$ cat src/rtl/uart_hex_line_parser.sv
// rtl/uart_hex_line_parser.sv - parses CR/LF terminated ASCII hex lines from a UART byte stream into words
//
// Ports:
//   clk        system clock
//   rst_n      synchronous active-low reset
//   rx_done    one-cycle strobe, rx_data holds a new byte
//   rx_data    received byte
//   out_valid  one-cycle strobe, out_data/out_len hold a newly parsed word
//   out_data   parsed value, right-aligned, zero-extended, held between strobes
//   out_len    number of hex digits in the parsed word, held with out_data
//   err        one-cycle strobe, current line rejected (bad char or too many digits)

module uart_hex_line_parser #(
   parameter  int WIDTH = 32,
   localparam int MAXD  = WIDTH / 4,
   localparam int LW    = $clog2(MAXD + 1)
) (
   input  logic             clk,
   input  logic             rst_n,
   input  logic             rx_done,
   input  logic [7:0]       rx_data,
   output logic             out_valid,
   output logic [WIDTH-1:0] out_data,
   output logic [LW-1:0]    out_len,
   output logic             err
);

   typedef enum logic [1:0] {
      ST_IDLE    = 2'd0,
      ST_ACCUM   = 2'd1,
      ST_DISCARD = 2'd2
   } state_t;

   state_t           state_q, state_d;
   logic [WIDTH-1:0] acc_q, acc_d;
   logic [LW-1:0]    cnt_q, cnt_d;
   logic             out_valid_q, out_valid_d;
   logic             err_q, err_d;
   logic [WIDTH-1:0] out_data_q, out_data_d;
   logic [LW-1:0]    out_len_q, out_len_d;

   logic             is_digit;
   logic             is_term;
   logic             is_sep;
   logic [3:0]       nibble;

   // Character classification; anything not matched here (including >=0x80) is BAD.
   always_comb begin
      is_digit = 1'b0;
      is_term  = 1'b0;
      is_sep   = 1'b0;
      nibble   = 4'd0;
      if (rx_data >= 8'h30 && rx_data <= 8'h39) begin
         is_digit = 1'b1;
         nibble   = rx_data[3:0];
      end else if ((rx_data >= 8'h61 && rx_data <= 8'h66) ||
                   (rx_data >= 8'h41 && rx_data <= 8'h46)) begin
         // 'a'/'A' have low nibble 1, so +9 maps them onto 10
         is_digit = 1'b1;
         nibble   = rx_data[3:0] + 4'd9;
      end else if (rx_data == 8'h0A || rx_data == 8'h0D) begin
         is_term  = 1'b1;
      end else if (rx_data == 8'h20 || rx_data == 8'h09 || rx_data == 8'h5F) begin
         is_sep   = 1'b1;
      end
   end

   always_comb begin
      state_d     = state_q;
      acc_d       = acc_q;
      cnt_d       = cnt_q;
      out_valid_d = 1'b0;
      err_d       = 1'b0;
      out_data_d  = out_data_q;
      out_len_d   = out_len_q;

      if (rx_done) begin
         case (state_q)
            ST_IDLE: begin
               if (is_digit) begin
                  acc_d   = {{(WIDTH-4){1'b0}}, nibble};
                  cnt_d   = LW'(1);
                  state_d = ST_ACCUM;
               end else if (!is_sep && !is_term) begin
                  err_d   = 1'b1;
                  state_d = ST_DISCARD;
               end
            end
            ST_ACCUM: begin
               if (is_digit) begin
                  if (cnt_q == LW'(MAXD)) begin
                     // one digit too many for the output word
                     err_d   = 1'b1;
                     state_d = ST_DISCARD;
                  end else begin
                     acc_d = {acc_q[WIDTH-5:0], nibble};
                     cnt_d = cnt_q + LW'(1);
                  end
               end else if (is_term) begin
                  out_data_d  = acc_q;
                  out_len_d   = cnt_q;
                  out_valid_d = 1'b1;
                  acc_d       = '0;
                  cnt_d       = '0;
                  state_d     = ST_IDLE;
               end else if (!is_sep) begin
                  err_d   = 1'b1;
                  state_d = ST_DISCARD;
               end
            end
            ST_DISCARD: begin
               // err already reported for this line; just wait for its end
               if (is_term) begin
                  acc_d   = '0;
                  cnt_d   = '0;
                  state_d = ST_IDLE;
               end
            end
            default: begin
               acc_d   = '0;
               cnt_d   = '0;
               state_d = ST_IDLE;
            end
         endcase
      end
   end

   always_ff @(posedge clk) begin
      if (!rst_n) begin
         state_q     <= ST_IDLE;
         acc_q       <= '0;
         cnt_q       <= '0;
         out_valid_q <= 1'b0;
         err_q       <= 1'b0;
         out_data_q  <= '0;
         out_len_q   <= '0;
      end else begin
         state_q     <= state_d;
         acc_q       <= acc_d;
         cnt_q       <= cnt_d;
         out_valid_q <= out_valid_d;
         err_q       <= err_d;
         out_data_q  <= out_data_d;
         out_len_q   <= out_len_d;
      end
   end

   assign out_valid = out_valid_q;
   assign err       = err_q;
   assign out_data  = out_data_q;
   assign out_len   = out_len_q;

endmodule

$ cat config.mk
export PLATFORM = ihp-sg13g2
export DESIGN_NAME = uart_hex_line_parser
export DESIGN_NICKNAME = d
export VERILOG_FILES = /design/src/rtl/uart_hex_line_parser.sv
export SDC_FILE = /design/constraint.sdc
export NUM_CORES = 1
export LEC_CHECK = 0
export ABC_AREA = 1
export BUFFER_PORTS_ARGS = -buffer_cell sg13g2_buf_2
export CAP_MARGIN = 25
export CORE_MARGIN = 20
export CORE_UTILIZATION = 60
export DETAILED_ROUTE_END_ITERATION = 6
export GPL_TIMING_DRIVEN = 0
export PLACE_DENSITY = 0.93
export SYNTH_ARGS = -nofsm -noshare
export SYNTH_HDL_FRONTEND = slang
export SYNTH_SLANG_ARGS = --single-unit
$ cat constraint.sdc
create_clock -name clk -period 2.1 [get_ports clk]
set_input_delay 0.105 -clock clk [delete_from_list [all_inputs] [get_ports clk]]
set_output_delay 0.105 -clock clk [all_outputs]
set_load 0.02 [all_outputs]
# After elaboration in Yosys (flattened, before gate mapping)
# Index checks and enable logic that the tools add are counted.
[classes]
bitwise_logic = 4
n_eq_ne = 14
reduce_logical = 16
n_lt_le_gt_ge = 6
addsub = 2
mux = 37
[ops]
columns = ["cell", "count"]
rows = [
  ["$mux 32", 4],
  ["$pmux 32 s3", 1],
  ["$eq 8x4->1 const B", 3],
  ["$mux 4", 6],
  ["$ge 8x7->1 const B", 2],
  ["$le 8x7->1 const B", 2],
  ["$mux 1", 16],
  ["$mux 2", 7],
  ["$pmux 4 s3", 1],
  ["$ne 3x3->1 const B", 3],
  ["$eq 8x6->1 const B", 1],
  ["$eq 8x7->1 const B", 1],
  ["$ge 8x6->1 const B", 1],
  ["$le 8x6->1 const B", 1],
  ["$pmux 2 s3", 1],
  ["$reduce_and 5->1", 1],
  ["$add 4x1->4 const B", 1],
  ["$add 4x4->4 const B", 1],
  ["$eq 4x4->1 const B", 1],
  ["$logic_and 1x1->1", 4],
  ["$logic_or 1x1->1", 4],
  ["$ne 2x2->1 const B", 2],
  ["$ne 4x4->1 const B", 1],
  ["$not 1->1", 4],
  ["other kinds (9)", 10],
]
[totals]
output_inout_bits = 38
elab_cells = 86
reg_bits = 76
in_bits = 11

# Depth between registers and ports, before layout
# Gate-level depths: netlist (run 1).
[depth]
ltp_word = 12
depth_mapped = 12
depth_no_buf = 12

# Worst setup path before layout (run 1)
# OpenSTA, ideal clock, no wires.
[synth_timing]
path_kind = "input to register"
from = "input rx_data[7]"
to = "register cnt_q[1]"
cell_stages = 10
path_buffers = 1
required_ps = 1974
setup_ps = 126
arrival_time_ps = 1025
path_slack_ps = 949
cell_sequence = "inv_2 > nand2_2 > nor2_2 > nand3_1 > nand2_2 > nand3_1 > nor2_2 > buf_8 > nand3_1 > a21oi_1"
[synth_via]
elab_chain_cells = 8
elab_cells_between_ends = 24
classes_between = "order compare: 6; eq/ne: 4; mux: 8; reduce/logical: 6"
[synth_lines]
columns = ["element", "line", "rtl"]
rows = [
  ["start: declaration", "21", "input logic [7:0] rx_data,"],
  ["$ge 8x7->1, or another cell as far along", "56", "end else if ((rx_data >= 8'h61 && rx_data <= 8'h66) ||"],
  ["$logic_and 1x1->1, or another cell as far along", "56", ""],
  ["$logic_or 1x1->1 / $mux 1 (equally long branches)", "56, 61", ""],
  ["$mux 1", "56", ""],
  ["$mux 1", "53", "if (rx_data >= 8'h30 && rx_data <= 8'h39) begin"],
  ["$mux 4", "n/a", ""],
  ["$mux 4", "90", "if (is_digit) begin"],
  ["$pmux 4 s3", "78", "case (state_q)"],
  ["end signal: assignment", "140", "cnt_q <= cnt_d;"],
  ["end: declaration", "36", "logic [LW-1:0] cnt_q, cnt_d;"],
]
# Several ways; a longest one is shown, not always the timed one.
# A chain may end at the register's enable or synchronous reset.

# Worst setup path in the final report (run 1)
[layout_timing]
from = "register state_q[0]"
to = "register acc_q[10]"
[layout_via]
elab_chain_cells = 3
elab_cells_between_ends = 7
classes_between = "eq/ne: 4; mux: 1; reduce/logical: 2"
[layout_lines]
columns = ["element", "line", "rtl"]
rows = [
  ["start: declaration", "34", "state_t state_q, state_d;"],
  ["start signal: assignment", "138", "state_q <= state_d;"],
  ["$eq 2x1->1 / $logic_not 2->1 (equally long branches)", "78", ""],
  ["$ne 3x3->1 (no source line) / $ne 2x2->1 (equally long branches)", "n/a", ""],
  ["$reduce_and 3->1 (no source line)", "n/a", ""],
  ["end signal: assignment", "131", "acc_q <= '0;"],
  ["end signal: assignment", "139", "acc_q <= acc_d;"],
  ["end: declaration", "35", "logic [WIDTH-1:0] acc_q, acc_d;"],
]
# Several ways; a longest one is shown, not always the timed one.

==> summary.txt, run 1 <==
Outcome
  – Status: finished with violations
  – Failing checks: fanout limit

Route
  – Via count: 3,385
  – Number of remaining DRC errors: 0
  – Wire per inst: 20.7 um
  – Antenna Violating Nets Remaining: 0
  – Via density: 5.53
  – DRT Pass-1 Iters: 5
  – 1st-iter DRT viols: 294
  – Total wire length: 12,700 um

Die
  – Rows: 27
  – Die H: 146 um
  – Die area: 21,400 sq um
  – Die Span X: 146 um
  – Initial Util: 62.6%
  – TAP cells: 0
  – Core Area: 10,800 sq um
  – Number of I/O pins: 49

STA
  – Crit path time final: 1.53 ns
  – Fin crit share: 72.8%
  – Hold Violations, Final: 0
  – Unrepaired setup endpoints after global routing: no
  – Worst slew margin: 89.8%
  – Max-fanout violation count: 1
  – Setup TNS Final: 0 ns
  – Slew Limit Fails: 0
  – Clock skew: 0.00296 ns
  – Worst-margin pin slew: 0.256 ns
  – Setup-failing EPs final: 0
  – Max frequency: 0.654 GHz

CTS
  – CTS tree: built
  – CTS sink cnt: 76
  – CTS HTree Levels: 4
  – CTS buffer count: 17
  – Clock transition at path regs: 0.03 ns
  – Insertion delay to the later sink of the worst-skew pair: 0.33 ns
  – Root Buffer Master: buf_4
  – Clock Tree Buf Depth: 2
  – CTS resizes: 0

Critical path
  – Reg2Reg Setup Slack: 0.57 ns
  – Critical Path Source Type: register
  – Worst Setup End Kind: register
  – Worst Path Required: 2.30 ns
  – CP arrival: 1.73 ns
  – CP max FO: 8
  – CP Class: register to register

Final layout
  – Final nets: 621
  – Area occupied by multi-input gates: 2460 sq um
  – Final Util: 77.0%
  – Sequential cell area: 3720 sq um
  – ANT cells: 0
  – Share of cells above drive strength 1: 15.8%
  – Synth-to-Final Area Change: 23.0%
  – Filler instances: 450

Logic synthesis
  – FF+latch count, synth: 76
  – Synthesized area: 6780 sq um
  – Average size of a mapped cell: 15.2 sq um
  – Mapped Cells: 446
  – Unique masters post-synth: 18
  – Yosys warnings: 1
  – Seq/Total Area, Yosys: 54.9%

Global routing
  – Initial antenna violation count: 0
  – GRT Util Overall: 8.38%
  – Vias in the first global route: 3,363
  – Largest net degree at the start of global routing: 17
  – GRT overflow: 0
  – First-pass GRT wire length: 20,700 um

Power
  – Maximum VDD drop: 0.00465 V
  – P_leak: 205 nW
  – Total power: 3.09 mW
  – Pwr per Cell Area: 370 nW/um^2

Worst hold path
  – HP Class: input port to register

Placement
  – GPL Wtd Cong: 0.505
  – Post-detail-place hpwl: 9790 um
  – Buffers on Ports: 47

Flow run
  – Max-cap viol count: 0
-- final timing paths --
path	from	end	cells after the start
hold / removal	rst_n	acc_q[23]	3
setup reg to reg	state_q[0]	acc_q[10]	8
hold reg to reg	out_data[6]	out_data[6]	2
setup / recovery	state_q[0]	acc_q[10]	8
-- power by group --
part | switching, mW | internal (mW)
logic | 0.112 | 0.0523
registers | 0.00450 | 1.97
clock network | 0.373 | 0.579
total | 0.489 | 2.60
-- metal layers --
layer	routed length, um	global-route usage (%)	part of all wire [%]
Metal2	7250	23.6	57
Metal3	4860	11.5	38
Metal4	568	0.0431	4.5
Metal5	3	0	0.024
-- final cells by class --
type	instances	share of cell area (%)
flip-flops and latches	76	44.6
multi-input cells	289	29.5
repair buffers	70	7.22
tie cells	76	6.61
clock buffers	17	4.70
inverters	58	3.96
plain buffers	22	3.09
clock inverters	4	0.261
-- critical path, cell delays in order, from the launching register on --
cell and delay [ns]:
dfrbpq_1 0.20, inv_1 0.07, nor2_2 0.15, nand3_1 0.27, nor2_2 0.20, buf_8 0.12, buf_1 0.16, nand2_1 0.13
a21oi_1 0.10
-- flip-flops by register name, summed over array words and instances, names as in the netlist --
register	cells
cnt_q	4
acc_q	32
out_data	32
out_len	4
err	1
state_q	2
out_valid	1
-- timing repair --
action / 4_1_cts / 5_1_grt
setup buffers: 0 / 0
hold buffers: 1 / 0
endpoints found under the hold margin: 1 / 0
-- logic make-up (layout without fill, tap and decap cells) --
| kind of cell | after synthesis | after routing | share of synthesized area, % |
|---|---|---|---|
| other | 1 | 76 | 0.107 |
| flip-flops | 76 | 76 | 54.9 |
| AND/OR/NAND/NOR | 172 | 172 | 20.6 |
| buffers and inverters | 80 | 171 | 8.67 |
| AO/OA/AOI/OAI | 117 | 117 | 15.7 |
-- cells in the mapped netlist (all sizes together) --
cell type	instances	share of area (%)
dfrbpq	76	55
nor3	1	0.24
nand2	107	12
buf	22	3.8
tiehi	1	0.11
nand3	16	2.1
nor2	38	4.4
o21ai	42	5.6
a21oi	75	10
inv	58	4.9
nand4	4	0.64
nor2b	4	0.54
nand3b	2	0.37
-- per-stage QoR --
| step | cell area [sq um] | worst slack [ns] | cells | hold WS (ns) |
|---|---|---|---|---|
| 2_1_floorplan | 7320 | 0.949 | 521 | 0.194 |
| 3_3_place_gp | 7750 | 0.666 | 568 | 0.276 |
| 3_5_place_dp | 7910 | 0.362 | 590 | 0.278 |
| 4_1_cts | 8340 | 0.615 | 612 | 0.0180 |
| 5_1_grt | 8340 | 0.496 | 612 | 0.0235 |
| 6_report | 8340 | 0.571 | 612 | 0.0292 |
-- layout by cell type, fill, tap and decap left out, types with 22 or more instances in the layout --
master	count
nor2_1	32
nand2_1	91
inv_1	58
buf_1	38
buf_8	22
tiehi	76
a21oi_1	75
dfrbpq_1	76
buf_2	47
o21ai_1	42
Note: power is estimated with default switching activity, not from simulation.
==> run 2, diff against run 1 <==
Settings changed: CORE_UTILIZATION 60 to 58, PLACE_DENSITY 0.93 to 0.9.
Clock period 2.1 ns to 1.5 ns, I/O delays scaled along.
==> summary.txt, run 2 (synthesis results as in run 1) <==
Die
  – Number of I/O pins: 49 (unchanged)
  – Rows: 27 (unchanged)
  – Die area: 21,900 sq um (+2.5%)
  – TAP cells: 0 (unchanged)
  – Die Span X: 148 um (+1.2%)
  – Core Area: 11,000 sq um (+1.4%)
  – Die H: 148 um (+1.2%)
  – Initial Util: 61.8% (-0.84 points)

Final layout
  – Share of cells above drive strength 1: 16.6% (+0.74 points)
  – Final nets: 624 (+0.48%)
  – Most frequent cells in the layout: nand2_1 (91), dfrbpq_1 (76), tiehi (76)
  – Most common cell after layout, fill and taps aside: nand2_1
  – Area occupied by multi-input gates: 2460 sq um (unchanged)
  – Synth-to-Final Area Change: 23.5%
  – ANT cells: 0 (unchanged)
  – Post-Layout Inst Area: 8370 sq um (+0.37%)
  – Filler instances: 473 (+5.1%)
  – Sequential cell area: 3720 sq um (unchanged)

Critical path
  – Worst Setup End Kind: register
  – Top cell by count, worst path: nor2_2
  – CP Class: register to register
  – Worst Path Required: 1.69 ns (-0.61 ns)
  – Critical path's slowest cell: dfrbpq_1
  – Critical-path cell list: inv_1 > nor2_2 > nand2_2 > nor2_2 > nor2_2 > nand2_2 > buf_8 > buf_1 > nand2_1 > a21oi_1
  – CP max FO: 8 (unchanged)
  – Critical Path Source Type: register
  – Crit-path max cell delay: 0.20 ns (-0.07 ns)
  – CP arrival: 1.62 ns (-0.11 ns)

CTS
  – CTS sink cnt: 76 (unchanged)
  – Clock Tree Buf Depth: 2 (unchanged)
  – CTS buffer count: 17 (unchanged)
  – Clock transition at path regs: 0.04 ns (about the same)
  – CTS HTree Levels: 4 (unchanged)
  – Insertion delay to the later sink of the worst-skew pair: 0.33 ns (about the same)
  – CTS tree: built
  – Root Buffer Master: buf_4

Worst hold path
  – HP Class: input port to register

Route
  – Via density: 5.35 (-3.2%)
  – Routed length on Metal3: 5080 um (+4.7%)
  – Wire length on Metal2: 6780 um (-6.5%)
  – DRT Pass-1 Iters: 4 (-1)
  – Antenna Violating Nets Remaining: 0 (unchanged)
  – Metal4 wire length: 662 um (+17%)
  – Number of remaining DRC errors: 0 (unchanged)
  – Via count: 3,293 (-2.7%)
  – Total wire length: 12,500 um (-1.2%)
  – Wire per inst: 20.4 um (-1.7%)
  – 1st-iter DRT viols: 160 (-46%)

Global routing
  – Initial antenna violation count: 0 (unchanged)
  – GRT Util Overall: 8.23% (-0.15 points)
  – Largest net degree at the start of global routing: 17 (unchanged)
  – Vias in the first global route: 3,393 (+0.89%)
  – First-pass GRT wire length: 20,600 um (-0.21%)
  – GRT overflow: 0 (unchanged)

Power
  – Sequential power share: 63.8% (about the same)
  – Switching share of total power: 15.9% (+0.11 points)
  – Maximum VDD drop: 0.00512 V (+10%)
  – Internal power: 3.64 mW (+40%)
  – Comb pwr share: 5.3% (about the same)
  – Pwr per Cell Area: 518 nW/um^2 (+40%)
  – Sw Pwr: 0.691 mW (+41%)
  – P_leak: 212 nW (+3.2%)
  – Total power: 4.33 mW (+40%)
  – Clk pwr share: 30.9% (about the same)

STA
  – Worst-margin pin slew: 0.189 ns (-0.0675 ns)
  – Slew Limit Fails: 0 (unchanged)
  – Max frequency: 0.702 GHz (+7.3%)
  – Setup TNS Final: 0 ns (unchanged)
  – Hold Violations, Final: 0 (unchanged)
  – Unrepaired setup endpoints after global routing: no
  – Setup-failing EPs final: 0 (unchanged)
  – Min Hold Slack: 0.0310 ns (+0.00180 ns)
  – Max-fanout violation count: 1 (unchanged)
  – Fin crit share: 95.0% (+22 points)
  – Crit path time final: 1.43 ns (-0.103 ns)
  – Worst slew margin: 92.5% (+2.7 points)
  – Clock skew: 0.00345 ns (+0.000486 ns)

Placement
  – GPL Wtd Cong: 0.492 (-2.6%)
  – Buffers on Ports: 47 (unchanged)
  – Dpl cell area: 7910 sq um (unchanged)
  – Post-detail-place hpwl: 9900 um (+1.1%)

Outcome
  – Failing checks: fanout limit
  – Status: finished with violations

Flow run
  – Max-cap viol count: 0 (unchanged)
[run 2: cell count changes in the layout (fill, tap and decap cells not counted)]
cell   delta
buf_2     +5
buf_1     -2
[run 2: layer usage]
layer	GRT usage, %	part of all wire [%]	vias to the layer above
Metal1	-	-	1757
Metal2	21.8	54	1442
Metal3	12.1	41	94
Metal4	0.255	5.3	0
Metal5	0	0	-
[run 2: timing repair]
item,4_1_cts,5_1_grt
gates resized for setup,0,5
hold buffers,1,0
endpoints found under the hold margin,1,0
setup endpoints to repair,0,38
setup buffers,0,3
[run 2: layout make-up]
type / count / share of cell area (%)
Sequential cell: 76 / 44.5
Clock inverter: 4 / 0.260
Inverter: 58 / 3.95
Timing Repair Buffer: 73 / 7.57
Buffer: 22 / 3.08
Multi-Input combinational cell: 289 / 29.4
Clock buffer: 17 / 4.68
Tie cell: 76 / 6.59
[run 2: path summary, 6_finish.rpt]
kind | from | to | slack, ns | depth (start not counted)
max | state_q[0] | acc_q[9] | 0.07 | 10
min | rst_n | acc_q[23] | 0.03 | 3
max reg2reg | state_q[0] | acc_q[9] | 0.07 | 10
min reg2reg | out_data[24] | out_data[24] | 0.28 | 2
[run 2: critical path: cells and delay by family, from the launching register on]
kind | cells | cell delay (ns)
and+or+nand+nor | 6 | 0.66
DFF | 1 | 0.20
buffers and inverters | 3 | 0.33
AOI/OAI and AO/OA | 1 | 0.10
[run 2: power groups by stage]
stage	Clock, mW	Sequential (mW)	Combinational [mW]
CTS	1.36	2.76	0.223
global route	1.43	2.76	0.261
finish	1.34	2.76	0.232
global placement	0	2.79	0.203
detailed placement	0	2.79	0.220
floorplan	0	2.79	0.156
[run 2: per-stage QoR]
step	instances	setup slack (ns)	util, %
final	615	0.0747	76.3
after global routing	615	0.00111	76.3
after CTS	612	0.0324	76.0
after detailed placement	590	-0.148	72.1
after global placement	568	0.0921	70.6
after floorplan	521	0.379	-
==> run 3, diff against run 2 <==
Settings changed: CORE_ASPECT_RATIO set to 0.6, GPL_TIMING_DRIVEN 0 to unset, HOLD_SLACK_MARGIN set to 0.12.
==> summary.txt, run 3 (synthesis results as in run 1) <==
Outcome
  – Status: finished with violations
  – Failing checks: fanout limit

CTS
  – Clock Tree Buf Depth: 2 (unchanged)
  – CTS sink cnt: 76 (unchanged)
  – Root Buffer Master: buf_8
  – CTS tree: built
  – CTS resizes: 0 (unchanged)
  – Insertion delay to the later sink of the worst-skew pair: 0.29 ns (-0.04 ns)
  – CTS HTree Levels: 4 (unchanged)
  – CTS Hold Bufs: 3 (+2)
  – CTS buffer count: 17 (unchanged)
  – Clock transition at path regs: 0.03 ns (about the same)
  – Post CTS Setup Buffer Count: 0 (unchanged)

Placement
  – Post-detail-place hpwl: 9950 um (+0.54%)
  – Buffers on Ports: 48 (+2.1%)
  – Setup WS pre-CTS: 0.0347 ns (+0.183 ns)
  – GPL Wtd Cong: 0.488 (-0.71%)
  – DP Cell Count: 582 (-1.4%)
  – Dpl cell area: 7790 sq um (-1.5%)

Route
  – Wire per inst: 22.3 um (+9.6%)
  – 1st-iter DRT viols: 234 (+46%)
  – Number of remaining DRC errors: 0 (unchanged)
  – Via density: 5.62 (+4.9%)
  – Antenna Violating Nets Remaining: 0 (unchanged)
  – Total wire length: 13,500 um (+8.0%)
  – DRT Pass-1 Iters: 5 (+1)
  – Via count: 3,403 (+3.3%)

Die
  – Die Span X: 180 um (+21%)
  – Die area: 22,200 sq um (+1.3%)
  – TAP cells: 0 (unchanged)
  – Initial Util: 61.3% (-0.43 points)
  – Core Area: 11,000 sq um (+0.69%)
  – Number of I/O pins: 49 (unchanged)
  – Die H: 124 um (-16%)
  – Rows: 21 (-22%)

STA
  – Unrepaired setup endpoints after global routing: no
  – Clock skew: 0.0158 ns (+0.0123 ns)
  – Slew Limit Fails: 0 (unchanged)
  – Min Hold Slack: 0.135 ns (+0.104 ns)
  – Crit path time final: 1.28 ns (-0.150 ns)
  – Worst slew margin: 91.7% (-0.75 points)
  – Hold Violations, Final: 0 (unchanged)
  – Setup WS post-layout: 0.225 ns (+0.150 ns)
  – Worst-margin pin slew: 0.208 ns (+0.0189 ns)
  – Max frequency: 0.784 GHz (+12%)
  – Setup TNS Final: 0 ns (unchanged)
  – Fin crit share: 85.0% (-10 points)
  – Setup-failing EPs final: 0 (unchanged)
  – Max-fanout violation count: 1 (unchanged)

Final layout
  – Final nets: 615 (-1.4%)
  – Synth-to-Final Area Change: 27.0%
  – Most common cell after layout, fill and taps aside: nand2_1
  – Filler instances: 455 (-3.8%)
  – Final Util: 77.9% (+1.7 points)
  – Share of cells above drive strength 1: 16.7% (+0.081 points)
  – Finished Layout Cells: 606 (-1.5%)
  – Post-Layout Inst Area: 8610 sq um (+2.9%)
  – Most frequent cells in the layout: nand2_1 (91), dfrbpq_1 (76), tiehi (76)
  – ANT cells: 0 (unchanged)

Critical path
  – Critical-path cell list: inv_1 > nor2_2 > nand4_1 > buf_1 > buf_1 > o21ai_1 > a21oi_1
  – Reg2Reg Setup Slack: 0.22 ns (+0.15 ns)
  – Worst Setup End Kind: register
  – Critical Path Source Type: register
  – Top cell by count, worst path: buf_1
  – Critical path's slowest cell: dfrbpq_1
  – CP arrival: 1.44 ns (-0.18 ns)
  – Crit-path max cell delay: 0.19 ns (about the same)
  – Worst Path Required: 1.66 ns (-0.03 ns)
  – CP max FO: 8 (unchanged)
  – CP Class: register to register

Power
  – Maximum VDD drop: 0.00617 V (+21%)
  – Switching share of total power: 15.7% (-0.26 points)
  – Comb pwr share: 4.2% (-1.1 points)
  – Internal power: 4.42 mW (+21%)
  – Total power: 5.25 mW (+21%)
  – Clk pwr share: 43.0% (+12 points)
  – Sw Pwr: 0.823 mW (+19%)
  – Pwr per Cell Area: 609 nW/um^2 (+18%)
  – P_leak: 210 nW (-0.57%)
  – Sequential power share: 52.8% (-11 points)

Global routing
  – Grt Metal2 use: 21.0% (-0.80 points)
  – GRT overflow: 0 (unchanged)
  – GRT Max-Usage Layer: Metal2
  – GR Layer Usage Metal3: 13.6% (+1.5 points)
  – Vias in the first global route: 3,459 (+1.9%)
  – Initial antenna violation count: 0 (unchanged)
  – Largest net degree at the start of global routing: 17 (unchanged)
  – First-pass GRT wire length: 21,700 um (+5.4%)
  – GRT Util Overall: 8.50% (+0.27 points)
  – Grt Metal4 use: 0.200% (-0.055 points)

Flow run
  – Max-cap viol count: 0 (unchanged)

Worst hold path
  – HP Class: input port to register
==> run 3: cell type report <==
type	count	area, sq um	area share [%]
multi-input cells	289	2460	28.6
repair buffers	86	775	9.00
clock inverters	4	21.8	0.253
clock buffers	17	749	8.70
flip-flops and latches	76	3720	43.2
inverters	58	330	3.83
tie cells	76	552	6.41
==> run 3: critical path: cells and delay by family (launching register included) <==
family	cells	cell delay, ns
buffers and inverters	3	0.42
DFF	1	0.19
AOI/OAI and AO/OA	2	0.19
and+or+nand+nor	2	0.34
==> run 3: path summary, 6_finish.rpt <==
path / cells after the start / from / end
setup / recovery: 7 / state_q[0] / out_data[18]
hold / removal: 5 / rx_data[3] / acc_q[3]
setup reg to reg: 7 / state_q[0] / out_data[18]
hold reg to reg: 2 / out_data[7] / out_data[7]
==> run 3: power by group through the flow <==
stage,Sequential [mW],Clock [mW],Combinational (mW)
finish,2.77,2.26,0.222
global route,2.77,2.36,0.250
CTS,2.77,2.28,0.211
detailed placement,2.79,0,0.203
global placement,2.79,0,0.195
floorplan,2.79,0,0.156
==> run 3: metal layers <==
metal   vias up  wire length, um
Metal3      146             5940
Metal1     1729                -
Metal4        5              639
Metal5        -               37
Metal2     1523             6910
